<file path="config.mk">
export PLATFORM = ihp-sg13g2
export DESIGN_NAME = frame_update_scheduler
export DESIGN_NICKNAME = d
export VERILOG_FILES = /design/src/rtl/frame_update_scheduler.sv
export SDC_FILE = /design/constraint.sdc
export NUM_CORES = 1
export LEC_CHECK = 0
export CELL_PAD_IN_SITES_DETAIL_PLACEMENT = 1
export CELL_PAD_IN_SITES_GLOBAL_PLACEMENT = 1
export CORE_MARGIN = 20
export CORE_UTILIZATION = 53
export CTS_CLUSTER_DIAMETER = 50
export DETAILED_ROUTE_END_ITERATION = 10
export DONT_BUFFER_PORTS = 1
export HOLD_SLACK_MARGIN = 0.06
export PLACE_DENSITY_LB_ADDON = 0.2
export SYNTH_ARGS = -nofsm -noshare
export SYNTH_HDL_FRONTEND = slang
export SYNTH_SLANG_ARGS = --single-unit
</file>
<file path="constraint.sdc">
create_clock -name clk -period 3.1 [get_ports clk]
set_input_delay 0.155 -clock clk [delete_from_list [all_inputs] [get_ports clk]]
set_output_delay 0.155 -clock clk [all_outputs]
set_load 0.02 [all_outputs]
</file>
<file path="src/rtl/frame_update_scheduler.sv">
// frame_update_scheduler
//   Frame-rate sequencer between the VGA timing generator and the game logic.
//   Every FRAME_DIV-th vertical sync it runs one request/acknowledge step on
//   the Pacman mover, then the ghost mover, then the bean map, and finally
//   latches the sprite coordinates that feed the display datapath. Display
//   coordinates therefore only change during vertical sync.
//
// Parameters
//   FRAME_DIV   vsync pulses per game step (1..255)
//   ACK_TIMEOUT cycles to wait for an ack before abandoning a phase
//   SPRITE      sprite edge in pixels, used by the collision check
//
// Ports
//   clk, clrn                       clock, asynchronous active-low reset
//   vs                              vertical sync, active-low, asynchronous
//   pac_x_in/pac_y_in               Pacman coordinates from the mover
//   ghost_x_in/ghost_y_in           ghost coordinates from the mover
//   pac_req/ack, ghost_req/ack,
//   bean_req/ack                    per-block step handshakes
//   pac_x/pac_y, ghost_x/ghost_y    latched coordinates to the display
//   busy                            step sequence in progress
//   timeout_err                     sticky: some phase timed out
//   overrun                         sticky: frame tick arrived while busy
//   collide                         one-cycle collision pulse
//
// Build option
//   COLLIDE_CHECK_EN  when defined, a collision comparator runs on the freshly
//                     latched coordinates; otherwise collide is tied low.
module frame_update_scheduler #(
  parameter int FRAME_DIV   = 4,
  parameter int ACK_TIMEOUT = 1024,
  parameter int SPRITE      = 32
) (
  input  logic       clk,
  input  logic       clrn,
  input  logic       vs,
  input  logic [9:0] pac_x_in,
  input  logic [8:0] pac_y_in,
  input  logic [9:0] ghost_x_in,
  input  logic [8:0] ghost_y_in,
  output logic       pac_req,
  input  logic       pac_ack,
  output logic       ghost_req,
  input  logic       ghost_ack,
  output logic       bean_req,
  input  logic       bean_ack,
  output logic [9:0] pac_x,
  output logic [8:0] pac_y,
  output logic [9:0] ghost_x,
  output logic [8:0] ghost_y,
  output logic       busy,
  output logic       timeout_err,
  output logic       overrun,
  output logic       collide
);

  localparam int WW = $clog2(ACK_TIMEOUT + 1);

  if (FRAME_DIV < 1 || FRAME_DIV > 255) begin : g_bad_div
    $error("FRAME_DIV out of range 1..255");
  end
  if (SPRITE < 1 || SPRITE > 511) begin : g_bad_sprite
    $error("SPRITE out of range 1..511");
  end

  typedef enum logic [2:0] {IDLE, PAC, GHOST, BEAN, LATCH} state_t;

  state_t          state, next;
  logic            vs_s1, vs_s2, vs_s3, tick;
  logic [7:0]      div_cnt;
  logic [WW-1:0]   wait_cnt;
  logic            start, in_phase, expired, phase_ack;

  // Two-flop synchronizer plus one history flop; the registered falling-edge
  // detect gives a tick three clocks after vs drops.
  always_ff @(posedge clk or negedge clrn) begin
    if (!clrn) begin
      vs_s1 <= 1'b0;
      vs_s2 <= 1'b0;
      vs_s3 <= 1'b0;
      tick  <= 1'b0;
    end else begin
      vs_s1 <= vs;
      vs_s2 <= vs_s1;
      vs_s3 <= vs_s2;
      tick  <= vs_s3 & ~vs_s2;
    end
  end

  assign start    = tick && (state == IDLE) && (div_cnt == 8'(FRAME_DIV - 1));
  assign in_phase = (state == PAC) || (state == GHOST) || (state == BEAN);
  assign expired  = (wait_cnt == WW'(ACK_TIMEOUT - 1));

  // State register
  always_ff @(posedge clk or negedge clrn) begin
    if (!clrn) state <= IDLE;
    else       state <= next;
  end

  // Next-state logic; only the current phase's ack is looked at
  always_comb begin
    next      = state;
    phase_ack = 1'b0;
    case (state)
      IDLE:  if (start) next = PAC;
      PAC:   begin
               phase_ack = pac_ack;
               if (pac_ack || expired) next = GHOST;
             end
      GHOST: begin
               phase_ack = ghost_ack;
               if (ghost_ack || expired) next = BEAN;
             end
      BEAN:  begin
               phase_ack = bean_ack;
               if (bean_ack || expired) next = LATCH;
             end
      LATCH: next = IDLE;
      default: next = IDLE;
    endcase
  end

  // Outputs decoded from state: at most one req can be high
  always_comb begin
    pac_req   = (state == PAC);
    ghost_req = (state == GHOST);
    bean_req  = (state == BEAN);
    busy      = (state != IDLE);
  end

  // Frame divider, phase watchdog and sticky error flags. Ticks seen while
  // busy are dropped without advancing the divider.
  always_ff @(posedge clk or negedge clrn) begin
    if (!clrn) begin
      div_cnt     <= '0;
      wait_cnt    <= '0;
      timeout_err <= 1'b0;
      overrun     <= 1'b0;
    end else begin
      if (tick) begin
        if (state == IDLE) div_cnt <= start ? '0 : div_cnt + 8'd1;
        else               overrun <= 1'b1;
      end
      if (next != state)  wait_cnt <= '0;
      else if (in_phase)  wait_cnt <= wait_cnt + WW'(1);
      if (in_phase && !phase_ack && expired) timeout_err <= 1'b1;
    end
  end

  // Display coordinates only move in LATCH
  always_ff @(posedge clk or negedge clrn) begin
    if (!clrn) begin
      pac_x   <= '0;
      pac_y   <= '0;
      ghost_x <= '0;
      ghost_y <= '0;
    end else if (state == LATCH) begin
      pac_x   <= pac_x_in;
      pac_y   <= pac_y_in;
      ghost_x <= ghost_x_in;
      ghost_y <= ghost_y_in;
    end
  end

`ifdef COLLIDE_CHECK_EN
  logic       latched_d;
  logic [9:0] dx;
  logic [8:0] dy;

  always_comb begin
    dx = (pac_x >= ghost_x) ? pac_x - ghost_x : ghost_x - pac_x;
    dy = (pac_y >= ghost_y) ? pac_y - ghost_y : ghost_y - pac_y;
  end

  // Compare on the cycle after LATCH so the new registers are used; the
  // pulse appears two cycles after LATCH.
  always_ff @(posedge clk or negedge clrn) begin
    if (!clrn) begin
      latched_d <= 1'b0;
      collide   <= 1'b0;
    end else begin
      latched_d <= (state == LATCH);
      collide   <= latched_d && (dx < 10'(SPRITE)) && (dy < 9'(SPRITE));
    end
  end
`else
  assign collide = 1'b0;
`endif

endmodule

</file>
# Word-level counts from Yosys, hierarchy flattened
# Index checks and enable logic that the tools add are counted.
dict set report totals {
  word_cells 49
  ff_bits 66
  out_inout_bits 45
  input_bits 44
}
dict set report op_classes {
  n_reduce_logical 15
  addsub 2
  muxes 9
  bitwise_logic 3
  eq_ne 7
}
# op n
set ops {}
lappend ops {{$mux 11} 2}
lappend ops {{$mux 3} 4}
lappend ops {{$pmux 3 s4} 1}
lappend ops {{$add 11x1->11 const B} 1}
lappend ops {{$eq 11x10->1 const B} 1}
lappend ops {{$add 8x1->8 const B} 1}
lappend ops {{$eq 8x2->1 const B} 1}
lappend ops {{$mux 8} 1}
lappend ops {{$eq 3x2->1 const B} 2}
lappend ops {{$logic_or 1x1->1} 5}
lappend ops {{$logic_and 1x1->1} 4}
lappend ops {{$reduce_and 2->1} 2}
lappend ops {{$eq 3x1->1 const B} 1}
lappend ops {{$eq 3x3->1 const B} 1}
lappend ops {{$logic_not 3->1} 1}
lappend ops {{$ne 3x3->1} 1}
lappend ops {{$pmux 1 s3} 1}
lappend ops {{$reduce_bool 3->1} 1}
lappend ops {{$not 1->1} 2}
lappend ops {{$reduce_bool 2->1} 1}
lappend ops {{$and 1x1->1} 1}
lappend ops {{$logic_not 1->1} 1}

# Depth between registers and ports, before layout
# Gate-level depths: netlist (run 1).
dict set report depth {
  word_depth 7
  depth_mapped 8
  ltp_nobuf 5
}

# Least setup slack after synthesis (run 1)
# Ideal clock, no wire load.
dict set report synth_timing {
  kind {register to register}
  start {reg state[2]}
  end {reg div_cnt[7]}
  n_path_buf 2
  synth_period_minus_slack_ns 1.147
  arrival_ns 1.025
  stages_incl_launch_ff 8
  setup_slack_ns 1.953
  path_cell_list {dfrbpq_1 buf_8 nor3_2 and4_1 buf_4 and4_1 nand3_1 xnor2_1}
}
dict set report synth_via {
  elab_chain_cells 4
}
# element line
set synth_lines {}
lappend synth_lines {{start, declared} 68} ;# state_t state, next;
lappend synth_lines {{start signal, assigned} 97} ;# else state <= next;
lappend synth_lines {{$logic_not 3->1 (*)} {90, 141}}
lappend synth_lines {{$logic_and 1x1->1 (2 in a row)} 90} ;# assign start = tick && (state == IDLE) && (div_cnt == 8'(FRAME_DIV - 1));
lappend synth_lines {{$mux 8} 141} ;# if (state == IDLE) div_cnt <= start ? '0 : div_cnt + 8'd1;
lappend synth_lines {{end signal, assigned} 141}
lappend synth_lines {{end, declared} 70} ;# logic [7:0] div_cnt;
# Mark *: on every way between the ends. The rest lies on a longest branch, timed or not.
# A chain may end at the register's enable or synchronous reset.

# Worst setup path in the final report (run 1)
dict set report layout_timing {
  start {reg state[0]}
  end {reg pac_x[8]}
}
dict set report layout_via {
  elab_chain_cells 1
}
# element line
set layout_lines {}
lappend layout_lines {{$eq 3x3->1} 157} ;# end else if (state == LATCH) begin
lappend layout_lines {{end signal, assigned} 158} ;# pac_x <= pac_x_in;
lappend layout_lines {{end, declared} 47} ;# output logic [9:0] pac_x,
# Every way passes these cells.

==> impl_metrics.toml, run 1 <==
[outcome]
status = "finished with violations"
violations = "max-fanout violations"

[finish]
drive_gt1_share_pct = 6.87
multiInputGateArea_sq_mm = 0.00161
nets = 323
fillers = 490
seq_area_sq_mm = 0.00323
area_delta_synth_final_pct = 23.9
num_antenna_cells = 0
utilization_pct = 67.7
fin_area_sq_mm = 0.00620

[power_and_ir_drop]
p_leak_uw = 0.207
seqPwrFrac_pct = 64.6
p_int_uw = 2160
power_density_mw_per_mm2 = 466
irDropWorstVdd_mv = 3.34
combPwrFrac_pct = 12.8
p_clk_share_pct = 22.6
finalPower_uw = 2890
netSwitchingFraction_pct = 25.5
p_sw_uw = 736

[min_path]
hp-class = "in -> reg"
holdPathStages = 4
hp-start = "pac_ack"
hold-path-endpoint = "state[0]"

[grt]
grt_max_degree = 67
grt_util_all_layers_pct = 7.95
grt_pass1_vias = 1963
grt_pass1_wl_um = 16000
gr-total-overflow = 0
antenna_found_initial = 0

[synthesis]
syn-cell-area_sq_mm = 0.00501
syn_avg_cell_area_sq_um = 24.2
synth-seq-cells = 66
yosysWarnings = 1
synth_top_cell_by_area = "dfrbpq_1"
syn_nets = 251
synth_area_leaders = "dfrbpq_1 65%, mux2_1 14%, xnor2_1 2.9%"
seq_area_frac_synth_pct = 64.6
netlist_instances = 207
synthFlopType = "dfrbpq_1"
synth_top_area_share_pct = 64.6
synth.distinct_cells = 28

[drt]
drc = 0
dr.first_iter.drc_count = 88
drt-total-wl_um = 11100
routed-via-count = 1907
drt-wirelength-per-cell_um = 38.1
antenna_left = 0
first_pass_iters = 4
viasPerCell = 6.55

[timing]
tns_ps = 0
worstMarginPinSlew_ps = 475
maxSlewViolCount = 0
slew_headroom_pct = 81.1
fanout_violations = 1
rsz0062_at_grt = "no"
clock_skew_ps = 2.27
post-route-min-period_ps = 1750
setup_viol = 0
fin_crit_sh_pct = 56.5
fmax_mhz = 571
hold_violations = 0
setup_ws_ps = 1350

[worst_setup_path]
cp-start-kind = "flip-flop"
worstPathRequired_ps = 3310
worst_setup_path_end_kind = "flip-flop"
cp_max_fo = 8
rr_startpoint = "state[0]"
r2r_slack_ps = 1350
r2r-end = "pac_x[8]"
rr_worst_depth = 6
critical_path_class = "reg -> reg"
crit_arrival_ps = 1960

[placed_design]
routabilityCongestion = 0.596
pre_cts_ws_ps = 1410
portBuffers = 0
placedInstanceArea_sq_mm = 0.00495
place_hpwl_um = 6660

[floorplan]
dieArea_sq_mm = 0.0188
rows = 25
coreArea_sq_mm = 0.00916
ioPinCount = 89
nWellTaps = 0
dieHeight_um = 137
start_util_pct = 54.6
die_width_um = 137

[cts]
cts-resized-gates = 0
cts_tree = "done"
cts_root_buf = "buf_4"
clk_latency_ps = 330
cts_setup_buffers = 0
cts_buffers = 17
clk_pin_slew_ps = 30
cts_sinks = 66
cts-htree-levels = 4
cts_hold_buffers = 43
clk_path_buf_depth = 2

[job]
cap_viol_max_count = 0
-- synth_stat cells (3+ instances only) --
cell type,n
dfrbpq_1,66
mux2_1,40
nor2_1,14
xnor2_1,10
inv_1,9
nand2_1,9
nand4_1,7
xor2_1,6
nor3_1,5
o21ai_1,5
a21oi_1,4
and4_1,3
buf_2,3
nand2b_1,3
nand3_1,3
or4_1,3
-- metrics by stage --
| stage | cells | hold slack (ps) |
|---|---|---|
| after floorplan | 207 | 184 |
| after detailed placement | 206 | 187 |
| final | 291 | 133 |
| after global routing | 291 | 132 |
| after global placement | 206 | 185 |
| after CTS | 280 | 116 |
-- final cells by class --
class                   count  area share [%]
repair buffers             61            13.4
flip-flops and latches     66            52.1
multi-input cells         123            26.0
clock inverters            14            1.23
tie cells                   1           0.117
inverters                   9           0.790
clock buffers              17            6.32
-- worst max-delay path by stage --
stage | cells after the start | slack, ps | from | to
2_1_floorplan | 7 | 1950 | state[2] | div_cnt[7]
3_3_place_gp | 6 | 1500 | state[0] | ghost_y[7]
3_5_place_dp | 6 | 1410 | state[0] | pac_x[8]
4_1_cts | 1 | 1230 | clrn | ghost_x[2]
5_1_grt | 6 | 1160 | state[0] | ghost_x[9]
6_report | 6 | 1350 | state[0] | pac_x[8]
-- state kept, by name (all words and copies together) (netlist names), 3 cells and up --
signal,count
ghost_x,10
ghost_y,9
div_cnt,8
state,3
wait_cnt,11
pac_x,10
pac_y,9
-- worst max-delay path, stage by stage (launching register included) --
cell and delay, ps:
dfrbpq_1 230, nor2_1 230, nand2_1 350, buf_1 250, buf_1 180, buf_1 200, mux2_1 180
-- power groups by stage --
stage / clock, uW / sequential, uW / combinational (uW)
final: 654 / 1870 / 370
after global routing: 698 / 1900 / 401
after CTS: 657 / 1870 / 347
after detailed placement: 0 / 1870 / 307
after global placement: 0 / 1860 / 284
after floorplan: 0 / 1790 / 271
-- cell usage in the layout, fill, tap and decap left out, types with 2 or more instances in the layout --
cell	n
nand2b_1	3
nor3_1	5
a21o_1	2
dfrbpq_1	66
mux2_1	40
o21ai_1	5
buf_1	18
nand3_1	3
buf_8	16
nor2b_1	2
xnor2_1	10
xor2_1	6
nor3_2	2
a21oi_1	4
nand4_1	7
nand2_1	9
dlygate4sd3_1	43
nor2_1	14
inv_1	23
and4_1	3
or4_1	3
-- routing by layer --
layer	vias to the layer above	GRT usage [%]	wire length, um
Metal5	-	0	0
Metal1	925	-	-
Metal2	950	21.9	6300
Metal4	0	0	262
Metal3	32	11.3	4520
-- cells by family (layout without fill, tap and decap cells) --
group | count (synthesis) | count (layout) | share of synthesized area (%)
flip-flops | 66 | 66 | 64.6
AND/OR/NAND/NOR | 55 | 55 | 10.7
multiplexers | 40 | 40 | 14.5
buffers and inverters | 17 | 101 | 3.04
XOR/XNOR | 16 | 16 | 4.64
AO/OA/AOI/OAI | 12 | 12 | 2.36
other | 1 | 1 | 0.145
Note: power is estimated with default switching activity, not from simulation.
==> run 2, diff against run 1 <==
- CORE_UTILIZATION: 53 -> 50
- clock period: 3.1 -> 1.83 ns (I/O delays scaled with it)
==> run 2 against run 1 <==
The flow still finishes with violations (max-fanout violations). Sequential share of layout area is 0.71 points lower. Global-route usage fell by 0.14 points. Cell count is 2.1% higher. Count of clock-buffer cells in the layout unchanged. Combinational power is 76% higher. Worst hold slack improved by 15 ps. Core utilization shrank 1.0 points. Wire length grew 2.4%. Clock skew rose by 6.0 ps. Maximum frequency up 22%. Flip-flop and latch count unchanged. First-iteration DRC count down 22%. Highest routed layer unchanged.
==> impl_metrics.toml, run 2 (synthesis results as in run 1) <==
[outcome]
status = "finished with violations"
violations = "max-fanout violations"

[cts]
cts_buffers = 17
clk_path_buf_depth = 2
cts-htree-levels = 4
cts_hold_buffers = 44
cts-resized-gates = 0
cts_sinks = 66
clk_pin_slew_ps = 30
cts_tree = "done"
cts_root_buf = "buf_4"
clk_latency_ps = 340
cts_setup_buffers = 0

[drt]
drt-total-wl_um = 11400
viasPerCell = 6.40
antenna_left = 0
first_pass_iters = 4
drt-wirelength-per-cell_um = 38.2
drc = 0
routed-via-count = 1901
dr.first_iter.drc_count = 69

[power_and_ir_drop]
p_leak_uw = 0.223
finalPower_uw = 4920
power_density_mw_per_mm2 = 782
irDropWorstVdd_mv = 10.1

[finish]
fin_area_sq_mm = 0.00629
final_cell_mix = "66 x dfrbpq_1, 44 x dlygate4sd3_1, 40 x mux2_1, 23 x inv_1, 17 x buf_1"
instances_no_fill = 297
nets = 329
area_delta_synth_final_pct = 25.6
num_antenna_cells = 0
largest_register_ffs = 11
drive_gt1_share_pct = 8.75
top_register = "wait_cnt"
reg.largest.list = "wait_cnt (11), ghost_x (10), pac_x (10)"
layout_commonest_cell = "dfrbpq_1"

[worst_setup_path]
crit_arrival_ps = 1650
worst_setup_path_end_kind = "flip-flop"
rr_worst_depth = 7
worstPathRequired_ps = 2040
critical_path_class = "reg -> reg"
cp-start-kind = "flip-flop"
r2r_slack_ps = 390
r2r-end = "wait_cnt[7]"
rr_startpoint = "wait_cnt[0]"
cp_max_fo = 7

[placed_design]
dp_cells = 211
place_hpwl_um = 7050
routabilityCongestion = 0.603
placedInstanceArea_sq_mm = 0.00502
portBuffers = 0

[grt]
grt_max_degree = 67
grt_util_all_layers_pct = 7.81
grt_pass1_vias = 2074
grt_pass1_wl_um = 16100
antenna_found_initial = 0
gr-total-overflow = 0

[timing]
clock_skew_ps = 8.30
setup_viol = 0
fmax_mhz = 694
worstMarginPinSlew_ps = 346
post-route-min-period_ps = 1440
rsz0062_at_grt = "no"
maxSlewViolCount = 0
timing.hold.ws_ps = 148
fanout_violations = 1
fin_crit_sh_pct = 78.8
tns_ps = 0
hold_violations = 0
slew_headroom_pct = 86.2

[min_path]
hp-start = "vs"
hold-path-endpoint = "vs_s1"
hp-class = "in -> reg"
holdPathStages = 1

[floorplan]
rows = 25
coreArea_sq_mm = 0.00943
die_width_um = 140
nWellTaps = 0
ioPinCount = 89
dieHeight_um = 140
start_util_pct = 53.1
dieArea_sq_mm = 0.0196

[job]
cap_viol_max_count = 0
run 2: worst max-delay path by stage:
| stage | to | from | slack [ps] |
|---|---|---|---|
| final | wait_cnt[7] | wait_cnt[0] | 390 |
| after global routing | wait_cnt[0] | wait_cnt[0] | 290 |
| after CTS | div_cnt[2] | clrn | 2 |
| after detailed placement | wait_cnt[5] | wait_cnt[0] | 460 |
| after global placement | wait_cnt[5] | wait_cnt[0] | 530 |
| after floorplan | div_cnt[7] | state[2] | 680 |
run 2: worst max-delay path: stages, from the launching register on:
cell	delay, ps
dfrbpq_1	220
nand4_1	60
buf_1	150
nor4_2	90
o21ai_1	140
nand4_1	340
buf_1	220
nor2_1	90
run 2: report_power, final:
group | switching (uW) | internal (uW) | total, uW
clock | 428 | 681 | 1110
combinational | 281 | 369 | 650
sequential | 534 | 2630 | 3160
total | 1240 | 3680 | 4920
run 2: metal layers:
layer	routed length, um	share of wire (%)	track usage (%)	up-vias
Metal5	0	0	0	-
Metal4	88	0.78	0	0
Metal2	6370	56	20.8	944
Metal1	-	-	-	943
Metal3	4890	43	11.6	14
run 2: cell type report:
type,count,area [sq um]
fillers,500,3150
tie cells,1,7.26
multi-input cells,123,1610
clock inverters,14,76.2
flip-flops and latches,66,3230
inverters,9,49.0
repair buffers,67,918
clock buffers,17,392
run 2: metrics by stage:
step / utilization [%] / worst slack [ps]
2_1_floorplan: - / 683
3_3_place_gp: 53.2 / 534
3_5_place_dp: 53.2 / 464
4_1_cts: 65.8 / 1.87
5_1_grt: 66.7 / 290
6_report: 66.7 / 388
==> run 3, diff against run 2 <==
- ABC_AREA: not set -> 1
- CORE_UTILIZATION: 50 -> 49
- clock period: 1.83 -> 1.5 ns (I/O delays scaled with it)
==> run 3 against run 2 <==
The run still ends with max-fanout violations unresolved. Clock skew shrank 4.7 ps. Register-to-register slack worse by 260 ps. Maximum frequency rose by 5.2%. First-iteration DRC count rose by 39%. Sequential share of layout area decreased by 0.18 points. Cell area is 0.35% higher. Worst hold slack worse by 6.5 ps. Core utilization shrank 3.0 points. Critical path type unchanged.
==> impl_metrics.toml, run 3 <==
[power_and_ir_drop]
finalPower_uw = 6130
p_leak_uw = 0.248
irDropWorstVdd_mv = 9.85
power_density_mw_per_mm2 = 971

[worst_setup_path]
crit_arrival_ps = 1580
r2r-end = "timeout_err"
crit_chain = "nor3_1 -> buf_1 -> a22oi_1 -> nand3b_1 -> dlygate4sd3_1 -> nand2b_1"
rr_startpoint = "state[2]"
worstPathRequired_ps = 1710
cp_slowest_stage_delay_ps = 370
worst_path_max_delay_cell = "dlygate4sd3_1"
r2r_slack_ps = 130
cp_max_fo = 7
rr_worst_depth = 6
cp-start-kind = "flip-flop"
crit_cells = 6
worst-path-buf-inv = 2
worst_setup_path_end_kind = "flip-flop"
critical_path.top_delay_family = "buffers and inverters"
critical_path_class = "reg -> reg"

[placed_design]
portBuffers = 0
placedInstanceArea_sq_mm = 0.00507
dp_cells = 229
place_hpwl_um = 6960
routabilityCongestion = 0.578

[drt]
dr.first_iter.drc_count = 96
first_pass_iters = 4
antenna_left = 0
drt-wirelength-per-cell_um = 34.7
drt-total-wl_um = 10600
metal2Wirelength_um = 5730
drc = 0
viasPerCell = 6.14
routed-via-count = 1874
top_layer = "Metal4"
dr_wl_metal4_um = 81
wl_metal3_um = 4760

[grt]
grt_max_degree = 67
grt_pass1_wl_um = 16000
grt_util_all_layers_pct = 7.63
gr-total-overflow = 0
grt_pass1_vias = 2077
antenna_found_initial = 0

[timing]
maxSlewViolCount = 0
fin_crit_sh_pct = 91.3
fmax_mhz = 730
hold_violations = 0
post-route-min-period_ps = 1370
fanout_violations = 2
rsz0062_at_grt = "no"
clock_skew_ps = 3.56
tns_ps = 0
slew_headroom_pct = 89.5
setup_viol = 0
worstMarginPinSlew_ps = 264

[floorplan]
ioPinCount = 89
coreArea_sq_mm = 0.00991
die_width_um = 141
start_util_pct = 50.8
rows = 26
nWellTaps = 0
dieHeight_um = 141
dieArea_sq_mm = 0.0200

[finish]
top_register = "wait_cnt"
final_cell_mix = "66 x dfrbpq_1, 44 x dlygate4sd3_1, 38 x mux2_1, 30 x inv_1, 24 x nor2_1"
largest_register_ffs = 11
reg.largest.list = "wait_cnt (11), ghost_x (10), pac_x (10)"
area_delta_synth_final_pct = 25.5
instances_no_fill = 305
seq_area_sq_mm = 0.00323
fillers = 551
fin_area_sq_mm = 0.00631
multiInputGateArea_sq_mm = 0.00163
nets = 337
num_antenna_cells = 0
drive_gt1_share_pct = 9.51
utilization_pct = 63.7
layout_commonest_cell = "dfrbpq_1"

[min_path]
holdPathStages = 1
hp-start = "vs"
hold-path-endpoint = "vs_s1"
hp-class = "in -> reg"

[synthesis]
syn-cell-area_sq_mm = 0.00503
synthFlopType = "dfrbpq_1"
seq_area_frac_synth_pct = 64.3
yosysWarnings = 1
yosys-top-cells-count = "66 x dfrbpq_1, 38 x mux2_1, 24 x nor2_1"
syn_avg_cell_area_sq_um = 22.2
synth.distinct_cells = 26
synth-seq-cells = 66
synth_most_common_cell = "dfrbpq_1"
synth_top_area_share_pct = 64.3
synth_top_cell_by_area = "dfrbpq_1"
synth_area_leaders = "dfrbpq_1 64%, mux2_1 14%, nor2_1 3.5%"
syn_nets = 270
netlist_instances = 226

[cts]
clk_pin_slew_ps = 30
clk_latency_ps = 330
cts_tree = "done"
clk_path_buf_depth = 2
cts_buffers = 17
cts_root_buf = "buf_4"
cts_sinks = 66
cts_setup_buffers = 0
cts-htree-levels = 4

[outcome]
status = "finished with violations"
violations = "max-fanout violations"

[job]
cap_viol_max_count = 0
==> run 3: cell count changes in the layout (fill, tap and decap cells not counted), moves of 4 or more <==
cell	delta
buf_1	-11
nor2_1	+10
nand4_1	-4
buf_4	-4
nand2_1	+5
nand3_1	+6
inv_1	+7
a21oi_1	+5
==> run 3: through the flow <==
stage	hold WS (ps)	setup WS (ps)
floorplan	107	401
global placement	108	274
detailed placement	108	200
CTS	-147	94.9
global route	117	22.9
finish	141	130
==> run 3: worst register-to-register path, stage by stage, from the launching register on <==
cell           delay (ps)
dfrbpq_1              250
nor3_1                210
buf_1                 210
a22oi_1               110
nand3b_1               60
dlygate4sd3_1         370
nand2b_1               50
==> run 3: worst max path at each step <==
stage           startpoint          end  slack, ps
2_1_floorplan     state[2]  wait_cnt[2]        400
3_3_place_gp      state[0]     pac_x[5]        270
3_5_place_dp      state[2]  wait_cnt[2]        200
4_1_cts           state[2]  timeout_err         90
5_1_grt        wait_cnt[5]  timeout_err         20
6_report          state[2]  timeout_err        130
==> run 3: cells by family (layout without fill, tap and decap cells) <==
family,after synthesis,count (layout),synth area share (%)
other,1,1,0.144
flip-flops,66,66,64.3
multiplexers,38,38,13.7
AND/OR/NAND/NOR,72,72,12.3
buffers and inverters,23,102,3.32
XOR/XNOR,13,13,3.75
AO/OA/AOI/OAI,13,13,2.45
==> run 3: per-layer routing <==
metal	global-route usage, %	up-vias
Metal5	0	-
Metal4	0	0
Metal3	12.0	17
Metal2	19.4	910
Metal1	-	947
==> run 3: layout make-up <==
type / instances / area share, %
clock buffer: 17 / 6.21
sequential: 66 / 51.2
tie: 1 / 0.115
inverter: 16 / 1.38
timing repair buffer: 55 / 14.1
multi-input combinational: 136 / 25.8
clock inverter: 14 / 1.21
==> run 3: repair_timing <==
item                                   in CTS  in global routing
setup endpoints to repair                   0                  1
gates resized for setup                     0                  1
endpoints found under the hold margin     114                 66
hold buffers                               43                  2
==> run 3: report_power, final <==
| part | total, uW | internal, uW | switching, uW |
|---|---|---|---|
| Combinational | 855 | 473 | 382 |
| Sequential | 3910 | 3270 | 643 |
| Clock | 1360 | 830 | 528 |
| Total | 6130 | 4570 | 1550 |
